File: src/rtl/riscv_i32_ifetch_responder.sv
// riscv_i32_ifetch_responder: answers i32 instruction fetches from a synchronous SRAM with optional wait states
module riscv_i32_ifetch_responder #(
  parameter int WAIT_STATES = 0,
  parameter int MEM_WORDS_LOG2 = 14,
  parameter logic [2:0] DEBUG_MODE = 3'h7
) (
  input  logic                      clk,
  input  logic                      reset,
  input  logic                      ifetch_req__valid,
  input  logic [31:0]               ifetch_req__address,
  input  logic                      ifetch_req__sequential,
  input  logic [2:0]                ifetch_req__mode,
  input  logic                      ifetch_req__flush,
  output logic                      ifetch_resp__valid,
  output logic                      ifetch_resp__debug,
  output logic [31:0]               ifetch_resp__data,
  output logic [2:0]                ifetch_resp__mode,
  output logic                      ifetch_resp__error,
  output logic [1:0]                ifetch_resp__tag,
  output logic                      sram_read,
  output logic [MEM_WORDS_LOG2-1:0] sram_address,
  input  logic [31:0]               sram_rdata
);
  typedef enum logic {IDLE, BUSY} state_t;
  localparam logic [2:0] WS = 3'(WAIT_STATES);
  state_t state, state_nxt;
  logic [2:0] count, count_nxt, mode;
  logic [1:0] tag;
  logic error, bad, flush, done, accept, unused;
  assign unused = ifetch_req__sequential;
  always_comb begin
    bad = (|ifetch_req__address[1:0]) | (|ifetch_req__address[31:MEM_WORDS_LOG2+2]);
    flush = ~reset & ifetch_req__valid & ifetch_req__flush;
    done = state == BUSY && count == 3'd0;
    accept = ~reset & ifetch_req__valid & (state == IDLE || done || ifetch_req__flush);
    state_nxt = accept ? BUSY : done ? IDLE : state;
    count_nxt = accept ? (bad ? 3'd0 : WS) : count != 3'd0 ? count - 3'd1 : count;
    // a flush in the answering cycle discards the word that was about to be returned
    ifetch_resp__valid = done & ~flush;
    ifetch_resp__data = ifetch_resp__valid && !error ? sram_rdata : 32'd0;
    ifetch_resp__mode = ifetch_resp__valid ? mode : 3'd0;
    ifetch_resp__error = ifetch_resp__valid & error;
    ifetch_resp__debug = ifetch_resp__valid && mode == DEBUG_MODE;
    ifetch_resp__tag = ifetch_resp__valid ? tag : 2'd0;
    sram_read = accept & ~bad;
    sram_address = sram_read ? ifetch_req__address[MEM_WORDS_LOG2+1:2] : '0;
  end
  always_ff @(posedge clk or posedge reset) begin
    if (reset) begin
      state <= IDLE;
      count <= 3'd0;
      tag <= 2'd0;
      mode <= 3'd0;
      error <= 1'b0;
    end else begin
      state <= state_nxt;
      count <= count_nxt;
      tag <= flush ? 2'd0 : ifetch_resp__valid ? tag + 2'd1 : tag;
      if (accept) begin
        mode <= ifetch_req__mode;
        error <= bad;
      end
    end
  end
endmodule

File: config.mk
export PLATFORM = asap7
export DESIGN_NAME = riscv_i32_ifetch_responder
export DESIGN_NICKNAME = d
export VERILOG_FILES = /design/src/rtl/riscv_i32_ifetch_responder.sv
export SDC_FILE = /design/constraint.sdc
export NUM_CORES = 1
export LEC_CHECK = 0
export ABC_AREA = 1
export ABC_CLOCK_PERIOD_IN_PS = 220
export BUFFER_PORTS_ARGS = -buffer_cell BUFx2_ASAP7_75t_R
export CORE_AREA = 3 3 10.2 10.4
export CORNER = TC
export CTS_CLUSTER_DIAMETER = 40
export CTS_CLUSTER_SIZE = 24
export DETAILED_ROUTE_END_ITERATION = 6
export DIE_AREA = 0 0 13.2 13.4
export PLACE_DENSITY = 0.85
export SETUP_SLACK_MARGIN = 10.0
export SYNTH_ARGS = -nofsm -noshare
export SYNTH_HDL_FRONTEND = slang
export SYNTH_SLANG_ARGS = --single-unit
File: constraint.sdc
# times in ps, capacitances in fF
create_clock -name clk -period 220 [get_ports clk]
set_input_delay 33 -clock clk [delete_from_list [all_inputs] [get_ports clk]]
set_output_delay 33 -clock clk [all_outputs]
set_load 2 [all_outputs]
* Word-level counts from Yosys, hierarchy flattened *
Index checks and enable logic that the tools add are counted.
Widths: inputs -> output; s select.

storage, ports and cells
  bits in registers = 10
  output and inout port bits = 55
  input bits = 72
  logic and storage cells = 42

cells by class
  $add $sub $neg = 2
  bitwise gates (word level) = 11
  reduce and logical (&&, ||, !) cells = 13
  mux-type cells = 10
  eq/ne operators = 1

operators with widths
  operator             number
  $mux 32              1
  $reduce_or 16->1     1
  $mux 14              1
  $mux 3               3
  $and 1x1->1          6
  $mux 2               3
  $reduce_bool 2->1    3
  $not 1->1            4
  $eq 3x3->1 const B   1
  $logic_and 1x1->1    3
  $logic_not 3->1      1
  $reduce_bool 3->1    1
  $sub 3x1->3 const B  1
  $add 2x1->2 const B  1
  $logic_or 1x1->1     2
  $mux 1               2
  $reduce_or 2->1      1
  $logic_not 1->1      1
  $or 1x1->1           1

* Logic depth before layout (Yosys ltp) *
Gate-level depths: netlist (run 1).

  depth after elaboration = 7
  gate-level depth with buffers = 7
  gate-level depth less buffers = 6

* Worst setup path after synthesis (run 1) *
No wires, ideal clock.

  kind = register -> output
  from = register count[0]
  to = output port ifetch_resp__data[27]
  required time = 187.0 ps
  path slack = -32.5 ps
  path buffers = 2
  stages on the path, launching flop included = 8
  arrival time = 219.5 ps
  cells stage by stage = DFFASRHQNx1 -> NAND2x2 -> NOR2x2 -> NAND2x2 -> NOR2x2 -> BUFx6f -> BUFx12f -> AND3x4

between the ends
  word-level cells in the longest chain between the ends = 5

RTL lines
  item                    line  text
  from (decl)             27    logic [2:0] count, count_nxt, mode;
  from (signal assigned)  57    count <= count_nxt;
  $logic_not 3->1         34    done = state == BUSY && count == 3'd0;
  $logic_and 1x1->1       34
  $and 1x1->1             39    ifetch_resp__valid = done & ~flush;
  net ifetch_resp__valid  14    output logic ifetch_resp__valid,
  $logic_and 1x1->1       40    ifetch_resp__data = ifetch_resp__valid && !error ? sram_rdata : 32'd0;
  $mux 32                 40
  to (decl)               16    output logic [31:0] ifetch_resp__data,

The timed path passes the listed nets, and every way through them passes these cells.

* Worst setup path in the final report (run 1) *
  from = register count[1]
  to = output port ifetch_resp__data[12]

between the ends
  word-level cells in the longest chain between the ends = 5

RTL lines
  item               line
  $logic_not 3->1    34
  $logic_and 1x1->1  34
  $and 1x1->1        39
  $logic_and 1x1->1  40
  $mux 32            40

Every way passes these cells.

==> metrics, run 1 <==
status finished with violations; failing checks setup timing; most frequent cells in the layout BUFx2, BUFx3, BUFx6f; pre-CTS WS -36.9 ps; CTS Sinks 10; Design Power 166 uW; Pins Over Slew Limit 0; RSZ-0062 raised after global routing yes; DRT Pass-1 Iters 2; min setup slack post-route -72.9 ps; r2r endpoint mode[1]; Detailed Route Iter0 Violations 23; Pleak 0.0415 uW; final WL 815 um; clock tree buffer depth 2; Cells after Synth 153; sequential element share of the synthesized area 21.4%; Worst EP required 187 ps; Max VDD drop 0.00171 V; final layout net count 382; Cells after DPL 346; Synth Warn # 1; ANT cells 0; core region area 50.0 um2; Tcrit/Tclk final 133%; Die H 13.4 um; Tightest Hold Check Type input pin to asynchronous set/reset pin; mapped cell area 17.7 um2; first-pass GRT wire length 1180 um; register-to-register setup slack -43 ps; Initial Utilization 35.4%; reg-to-reg critical path startpoint count[1]; CTS tree done; Ports 127; gr ovfl total 0; Antenna Nets Post-Route 0; final setup fails 60; die width 13.2 um; CP Max Fanout 15; Max-cap violations 0; Layout Cells excl Fill 360; Fill cells 246; number of H-tree levels 1; full die area 177 um2; CP Capture Type output pin; Fin. Hold Viols 0; Max Freq 3410 MHz; DRC violations left 0; pwr/cell area 4610 nW/um2; Worst R2R Path Depth 8; critical path arrival 260 ps; #FFs+latches synth 10; commonest non-fill, non-tap cell in the layout BUFx2; site row count 26; distinct cell type count after synthesis 26; drt wl/cell 2.26 um; cts bufs inserted 3; critical setup path kind flop to output pin; share of layout cells above drive strength 1 64.0%; via/cell ratio 5.22; dpl hpwl 704 um; Root Buffer BUFx2; Slew HR 85.4%; Clock Latency Late Sink 39 ps; Worst Clk Skew 2.39 ps; Critical Path Source Type flop; Area Overhead vs Synth 103%; Placer Congestion 0.519; Total Routing Usage GR 5.44%; Slew @ Worst Pin 46.8 ps; clock transition at the registers of the reported paths 16 ps; port bufs 125; vias in the first global route 1904; Vias 1878; Avg Inst Size Synth 0.116 um2; fin crit period 293 ps; pin count of the biggest net entering global routing 34
==> metal layers <==
layer,global-route usage [%],wire (um)
M2,9.99,266
M3,7.35,250
M7,0,0
M5,3.30,86
M6,0,0
M4,6.95,211
==> kinds of logic (layout without fill, tap and decap cells) <==
family / Yosys count / count (layout) / share of synthesized area [%]
DFF: 10 / 10 / 21.4
xor gates and xnor gates: 1 / 1 / 0.905
AOI/OAI and AO/OA: 11 / 11 / 6.26
buffers and inverters: 39 / 185 / 13.3
other: 1 / 10 / 0.247
and+or+nand+nor: 91 / 91 / 57.9
==> critical path, stage by stage, from the launching register on <==
cell and delay [ps]:
DFFASRHQNx1 71, NAND2x2 25, NOR2x2 16, NAND2x2 18, NOR2x2 20, BUFx6f 28, AND3x1 20, BUFx3 20
==> area by class of cell <==
type	count	area (um2)	share of cell area, %
clock buffer	3	0.219	0.607
inverter	29	1.30	3.60
multi-input combinational	103	13.5	37.4
sequential	10	3.79	10.5
tap	52	1.52	4.21
tie	10	0.437	1.21
timing repair buffer	153	15.3	42.4
==> per-stage QoR <==
stage | area [um2] | TNS (ps) | utilization, % | hold WS, ps
finish | 36.0 | -3860 | 72.0 | 14.2
global route | 36.0 | -4563 | 72.0 | 11.3
CTS | 35.4 | -3793 | 70.8 | 14.0
detailed placement | 31.7 | -1586 | 63.3 | 58.6
global placement | 31.7 | -1287 | 63.3 | 57.7
floorplan | 20.1 | -798 | - | 22.7
==> how the worst max path moves through the flow <==
| stage | from | slack [ps] | to | cells after the start |
|---|---|---|---|---|
| final | count[1] | -73 | ifetch_resp__data[12] | 7 |
| after global routing | count[1] | -85 | ifetch_resp__data[12] | 7 |
| after CTS | count[1] | -74 | ifetch_resp__data[28] | 7 |
| after detailed placement | count[1] | -37 | ifetch_resp__mode[1] | 7 |
| after global placement | count[0] | -31 | ifetch_resp__mode[2] | 7 |
| after floorplan | count[0] | -31 | ifetch_resp__data[27] | 7 |
==> what timing repair did <==
item / in CTS / in global routing
gates cloned: 3 / 0
setup buffers: 4 / 5
hold buffers: 0 / 0
pin swaps: 7 / 5
resized for setup: 92 / 6
setup endpoints to repair: 61 / 61
==> synthesized netlist by cell type <==
cell,number,area [um2]
AND3x1,32,2.80
INVx1,27,1.18
NOR2x1,18,1.57
NOR3x1,15,2.41
DFFASRHQNx1,10,3.79
AO21x1,6,0.525
BUFx2,6,0.437
AND2x4,5,0.729
NAND2x1,5,0.437
AND2x2,4,0.350
AND3x4,4,0.816
AOI21x1,2,0.233
INVx2,2,0.117
NAND2x2,2,0.292
NOR2x2,2,0.292
OAI21x1,2,0.233
OR2x2,2,0.175
AND3x2,1,0.102
BUFx12f,1,0.262
BUFx3,1,0.0875
BUFx4f,1,0.117
BUFx6f,1,0.146
NAND3x2,1,0.292
OA211x2,1,0.117
TIEHIx1,1,0.0437
XNOR2x2,1,0.160
==> power by group <==
part / switching (uW) / internal [uW] / total (uW)
registers: 3.84 / 45.1 / 48.9
clock network: 16.1 / 14.0 / 30.1
logic: 38.8 / 48.1 / 86.9
total: 58.7 / 107 / 166
==> sequential cells by signal (all words and copies together) (netlist names) <==
name,count
count,3
error,1
mode,3
state,1
tag,2
(Power assumes the default switching activity.)
==> run 2, diff against run 1 <==
--- a/config.mk
+++ b/config.mk
@@ -8,13 +8,14 @@
 export ABC_AREA = 1
 export ABC_CLOCK_PERIOD_IN_PS = 220
 export BUFFER_PORTS_ARGS = -buffer_cell BUFx2_ASAP7_75t_R
-export CORE_AREA = 3 3 10.2 10.4
+export CORE_AREA = 1.2 1.2 8.3 8.5
 export CORNER = TC
+export CTS_BUF_LIST = BUFx8_ASAP7_75t_R
 export CTS_CLUSTER_DIAMETER = 40
 export CTS_CLUSTER_SIZE = 24
 export DETAILED_ROUTE_END_ITERATION = 6
-export DIE_AREA = 0 0 13.2 13.4
-export PLACE_DENSITY = 0.85
+export DIE_AREA = 0 0 9.5 9.7
+export PLACE_DENSITY = 0.87
 export SETUP_SLACK_MARGIN = 10.0
 export SYNTH_ARGS = -nofsm -noshare
 export SYNTH_HDL_FRONTEND = slang
==> run 2 against run 1 <==
- the run still ends with setup timing unresolved
- sequential share of layout area up 0.31 points
- global-route usage up 2.1 points
- total power up 26%
- die area down 48%
- sequential power about the same
- clock power rose to 2.7 times the previous value
- combinational power down 9.7%
- sequential cell count unchanged
- critical path depth unchanged
- register-to-register slack better by 32 ps
- critical path type unchanged
==> metrics, run 2 (synthesis gave the netlist of run 1 again) <==
failing checks setup timing (unchanged); Tightest Hold Check Type input pin to asynchronous set/reset pin (unchanged); port bufs 125 (unchanged); Top Layer Used M5 (unchanged); critical setup path kind flop to output pin (unchanged); Total Routing Usage GR 7.55% (was 5.44%); min setup slack post-route -76.2 ps (was -72.9 ps); Placer Congestion 0.552 (was 0.519); WL M3 243 um (was 250 um); drt wl/cell 1.61 um (was 2.26 um); Post-DP Area 31.4 um2 (was 31.7 um2); Post-CTS Hold Fix Bufs 0 (unchanged); pre-CTS WS -37.6 ps (was -36.9 ps); Worst Clk Skew 1.04 ps (was 2.39 ps); gr ovfl total 0 (unchanged); clock power share 39.1% (was 18.1%); Largest regs count: 3 flops, mode: 3 flops, tag: 2 flops (unchanged); site row count 26 (unchanged); fin crit period 296 ps (was 293 ps); most frequent cells in the layout BUFx2, BUFx3, AND3x1 (was BUFx2, BUFx3, BUFx6f); Clock Latency Late Sink 42 ps (was 39 ps); Detailed Route Iter0 Violations 21 (was 23); dpl hpwl 487 um (was 704 um); commonest non-fill, non-tap cell in the layout BUFx2 (unchanged); Max-cap violations 0 (unchanged); number of H-tree levels 1 (unchanged); vias in the first global route 1944 (was 1904); Root Buffer BUFx8 (was BUFx2); share of layout cells above drive strength 1 63.5% (was 64.0%); combinational share of power 37.5% (was 52.4%); CP Capture Type output pin (unchanged); cts bufs inserted 3 (unchanged); core region area 49.3 um2 (was 50.0 um2); pwr/cell area 5990 nW/um2 (was 4610 nW/um2); status finished with violations (unchanged); Worst EP required 187 ps (about the same); Tcrit/Tclk final 135% (was 133%); Vias 1823 (was 1878); Pins Over Slew Limit 0 (unchanged); Switching Fraction 29.6% (was 35.4%); Critical Path Source Type flop (unchanged); Slew HR 83.1% (was 85.4%); M2 WL 177 um (was 266 um); via/cell ratio 5.16 (was 5.22); Slew @ Worst Pin 54.2 ps (was 46.8 ps); Min Hold Slack 12.7 ps (was 14.2 ps); final layout net count 374 (was 382); Area Overhead vs Synth 97.5% (was 103%); Worst R2R Path Depth 7 (was 8); die width 9.50 um (was 13.2 um); ANT cells 0 (unchanged); clock transition at the registers of the reported paths 11 ps (was 16 ps); Ports 127 (unchanged); first-pass GRT wire length 916 um (was 1180 um); Design Area, Final 35.0 um2 (was 36.0 um2); full die area 92.2 um2 (was 177 um2); CTS tree done (unchanged); final WL 567 um (was 815 um); DRT Pass-1 Iters 3 (was 2); Die H 9.70 um (was 13.4 um); Pleak 0.0389 uW (was 0.0415 uW); Internal 147 uW (was 107 uW); final setup fails 59 (was 60); critical path arrival 263 ps (was 260 ps); Antenna Nets Post-Route 0 (unchanged); DRC violations left 0 (unchanged); Max Freq 3380 MHz (was 3410 MHz); Fin. Hold Viols 0 (unchanged); sequential power share 23.4% (was 29.5%); routed wl M4 115 um (was 211 um); CTS Sinks 10 (unchanged); Max VDD drop 0.00222 V (was 0.00171 V); RSZ-0062 raised after global routing yes (unchanged); clock tree buffer depth 2 (unchanged); register-to-register setup slack -11 ps (was -43 ps); CP Max Fanout 30 (was 15); Initial Utilization 35.9% (was 35.4%); Net Sw Power 62.0 uW (was 58.7 uW); pin count of the biggest net entering global routing 34 (unchanged)
[run 2: cell count changes in the layout (fill, tap and decap cells not counted), sizes merged]
cell	delta
BUF	-7
[run 2: what timing repair did]
item	4_1_cts	5_1_grt
pin swaps	19	1
gates resized for setup	83	8
setup buffers	1	3
setup endpoints to repair	61	61
[run 2: layer usage]
metal | track usage, % | up-vias
M1 | - | 754
M2 | 14.1 | 868
M3 | 14.8 | 155
M4 | 5.55 | 46
M5 | 2.53 | 0
M6 | 0 | 0
M7 | 0 | -
[run 2: worst max-delay path, cell delays in order (launching register included)]
cell         delay, ps
DFFASRHQNx1         70
NAND2x2             26
NOR2x2              17
NAND2x2             16
NOR2x2              18
BUFx12f             27
AND2x4              22
BUFx2               20
[run 2: layout make-up]
| type | instances | area [um2] |
|---|---|---|
| Timing Repair Buffer | 145 | 13.7 |
| Fill cell | 256 | 14.3 |
| Sequential cell | 10 | 3.79 |
| Multi-Input combinational cell | 103 | 13.5 |
| Tie cell | 10 | 0.437 |
| Inverter | 29 | 1.31 |
| Tap cell | 52 | 1.52 |
| Clock buffer | 4 | 0.700 |
[run 2: power groups by stage]
stage | combinational [uW] | sequential [uW] | clock, uW
CTS | 77.5 | 49.1 | 81.9
finish | 78.5 | 49.1 | 81.9
floorplan | 44.3 | 49.3 | 0
global placement | 72.2 | 49.6 | 0
detailed placement | 73.1 | 49.8 | 0
global route | 82.6 | 49.3 | 85.3
[run 2: final timing paths]
path | startpoint | to
min in group clk | ifetch_req__mode[2] | mode[2]
worst min-delay path | reset | state
worst max-delay path | count[0] | ifetch_resp__mode[2]
max in group asynchronous | reset | error
worst min register to register | error | error
worst max register to register | count[0] | error
[run 2: stage by stage]
stage	cells	total power [uW]	setup TNS, ps	utilization [%]
floorplan	162	93.6	-798	-
global placement	346	122	-1525	63.7
detailed placement	346	123	-1840	63.7
CTS	351	208	-3924	69.9
global route	353	217	-4308	71.0
finish	353	209	-3778	71.0
==> run 3, diff against run 2 <==
--- a/config.mk
+++ b/config.mk
@@ -15,7 +15,7 @@
 export CTS_CLUSTER_SIZE = 24
 export DETAILED_ROUTE_END_ITERATION = 6
 export DIE_AREA = 0 0 9.5 9.7
-export PLACE_DENSITY = 0.87
+export PLACE_DENSITY = 0.78
 export SETUP_SLACK_MARGIN = 10.0
 export SYNTH_ARGS = -nofsm -noshare
 export SYNTH_HDL_FRONTEND = slang
==> run 3 against run 2 <==
- the flow still finishes with violations (setup timing)
- via count down 0.16%
- non-clock buffer count is 2 higher
- count of clock-buffer cells in the layout unchanged
- cell count increased by 0.57%
- total power increased by 0.33%
- sequential power about the same
- wire length shrank 4.6%
- sequential cell count unchanged
- die area stayed put
- maximum frequency rose by 0.36%
- clock power is 2% lower
- largest cell class unchanged
- largest power group is now combinational logic
==> metrics, run 3 (synthesis gave the netlist of run 1 again) <==
critical path arrival 262 ps (was 263 ps); register-to-register setup slack -14 ps (was -11 ps); DRT Pass-1 Iters 4 (was 3); Worst Clk Skew 0.948 ps (was 1.04 ps); Area Overhead vs Synth 98.8% (was 97.5%); Die H 9.70 um (unchanged); core region area 49.3 um2 (unchanged); pre-CTS WS -36.1 ps (was -37.6 ps); Total Routing Usage GR 7.23% (was 7.55%); Fin. Hold Viols 0 (unchanged); Design Area, Final 35.2 um2 (was 35.0 um2); Post-CTS Hold Fix Bufs 0 (unchanged); Fill cells 235 (was 256); Min Hold Slack 12.8 ps (was 12.7 ps); Critical Path Source Type flop (unchanged); final setup fails 61 (was 59); most frequent cells in the layout BUFx2, AND3x1, BUFx3 (was BUFx2, BUFx3, AND3x1); vias in the first global route 1855 (was 1944); min setup slack post-route -75.1 ps (was -76.2 ps); clock tree buffer depth 2 (unchanged); Net Sw Power 60.5 uW (was 62.0 uW); Worst EP required 187 ps (about the same); Switching Fraction 28.8% (was 29.6%); site row count 26 (unchanged); Placer Congestion 0.509 (was 0.552); drt wl/cell 1.52 um (was 1.61 um); die width 9.50 um (unchanged); Internal 150 uW (was 147 uW); final layout net count 376 (was 374); CTS Sinks 10 (unchanged); Max Freq 3390 MHz (was 3380 MHz); Vias 1820 (was 1823); combinational share of power 38.3% (was 37.5%); commonest non-fill, non-tap cell in the layout BUFx2 (unchanged); critical setup path kind flop to output pin (unchanged); CP Max Fanout 27 (was 30); status finished with violations (unchanged); Post-DP Area 31.3 um2 (was 31.4 um2); full die area 92.2 um2 (unchanged); Pleak 0.0391 uW (was 0.0389 uW); clock power share 38.2% (was 39.1%); final WL 541 um (was 567 um); pin count of the biggest net entering global routing 28 (was 34); port bufs 125 (unchanged); Antenna Nets Post-Route 0 (unchanged); Max VDD drop 0.00329 V (was 0.00222 V); cts bufs inserted 3 (unchanged); pwr/cell area 5970 nW/um2 (was 5990 nW/um2); Slew HR 82.9% (was 83.1%); Largest regs count: 3 flops, mode: 3 flops, tag: 2 flops (unchanged); Clock Latency Late Sink 42 ps (about the same); via/cell ratio 5.13 (was 5.16); ANT cells 0 (unchanged); Detailed Route Iter0 Violations 14 (was 21); number of H-tree levels 1 (unchanged); RSZ-0062 raised after global routing yes (unchanged); CP Capture Type output pin (unchanged); share of layout cells above drive strength 1 63.4% (was 63.5%); Initial Utilization 35.9% (unchanged); DRC violations left 0 (unchanged); dpl hpwl 474 um (was 487 um); first-pass GRT wire length 882 um (was 916 um); failing checks setup timing (unchanged); gr ovfl total 0 (unchanged); Root Buffer BUFx8 (unchanged); CTS tree done (unchanged); Pins Over Slew Limit 0 (unchanged); Ports 127 (unchanged); Tightest Hold Check Type input pin to asynchronous set/reset pin (unchanged); Max-cap violations 0 (unchanged); Tcrit/Tclk final 134% (was 135%); sequential power share 23.4% (about the same); fin crit period 295 ps (was 296 ps); Slew @ Worst Pin 54.9 ps (was 54.2 ps); clock transition at the registers of the reported paths 11 ps (about the same)
-- run 3: changes by cell type in the layout (fill, tap and decap cells not counted), sizes merged --
cell  before  now
BUF      149  151
-- run 3: repair_timing --
item | CTS | global route
gates resized for setup | 73 | 16
pin swaps | 20 | 3
setup endpoints to repair | 61 | 61
setup buffers | 5 | 2
gates cloned | 1 | 0
-- run 3: layout make-up --
cell class,count,area (um2),share of cell area [%]
Multi-Input combinational cell,103,13.6,38.6
Timing Repair Buffer,147,13.9,39.4
Tap cell,52,1.52,4.30
Inverter,29,1.30,3.68
Sequential cell,10,3.79,10.8
Tie cell,10,0.437,1.24
Clock buffer,4,0.700,1.99
-- run 3: final timing paths --
check,start,depth (start not counted),to
max reg2reg,count[1],8,tag[1]
min in group clk,ifetch_req__mode[2],3,mode[2]
max,count[1],7,ifetch_resp__data[13]
min reg2reg,mode[0],2,mode[0]
max in group asynchronous,reset,3,error
min,reset,3,state
-- run 3: worst max-delay path: stages, from the launching register on --
cell	delay, ps
DFFASRHQNx1	67
NAND2x2	27
NOR2x2	17
NAND2x2	16
NOR2x2	19
BUFx12f	27
AND3x1	20
BUFx2	23
-- run 3: through the flow --
step / utilization (%) / total power [uW] / instances / TNS (ps)
after floorplan: - / 93.6 / 162 / -798
after detailed placement: 63.6 / 122 / 345 / -1609
final: 71.5 / 210 / 355 / -3702
after global placement: 63.6 / 121 / 345 / -1393
after CTS: 70.7 / 211 / 355 / -3715
after global routing: 71.5 / 218 / 355 / -4339
-- run 3: per-layer routing --
layer / up-vias / share of wire (%) / wire length (um) / track usage, %
M1: 764 / - / - / -
M4: 47 / 18 / 96 / 4.34
M2: 853 / 34 / 185 / 15.4
M3: 156 / 41 / 222 / 13.2
M5: 0 / 6.7 / 36 / 2.58
M7: - / 0 / 0 / 0
M6: 0 / 0 / 0 / 0
-- run 3: power by group through the flow --
stage	sequential (uW)	combinational [uW]	clock (uW)
after floorplan	49.3	44.3	0
after global placement	49.6	71.7	0
after detailed placement	49.8	72.3	0
after CTS	49.4	80.1	81.1
after global routing	49.7	85.1	83.3
final	49.3	80.6	80.4
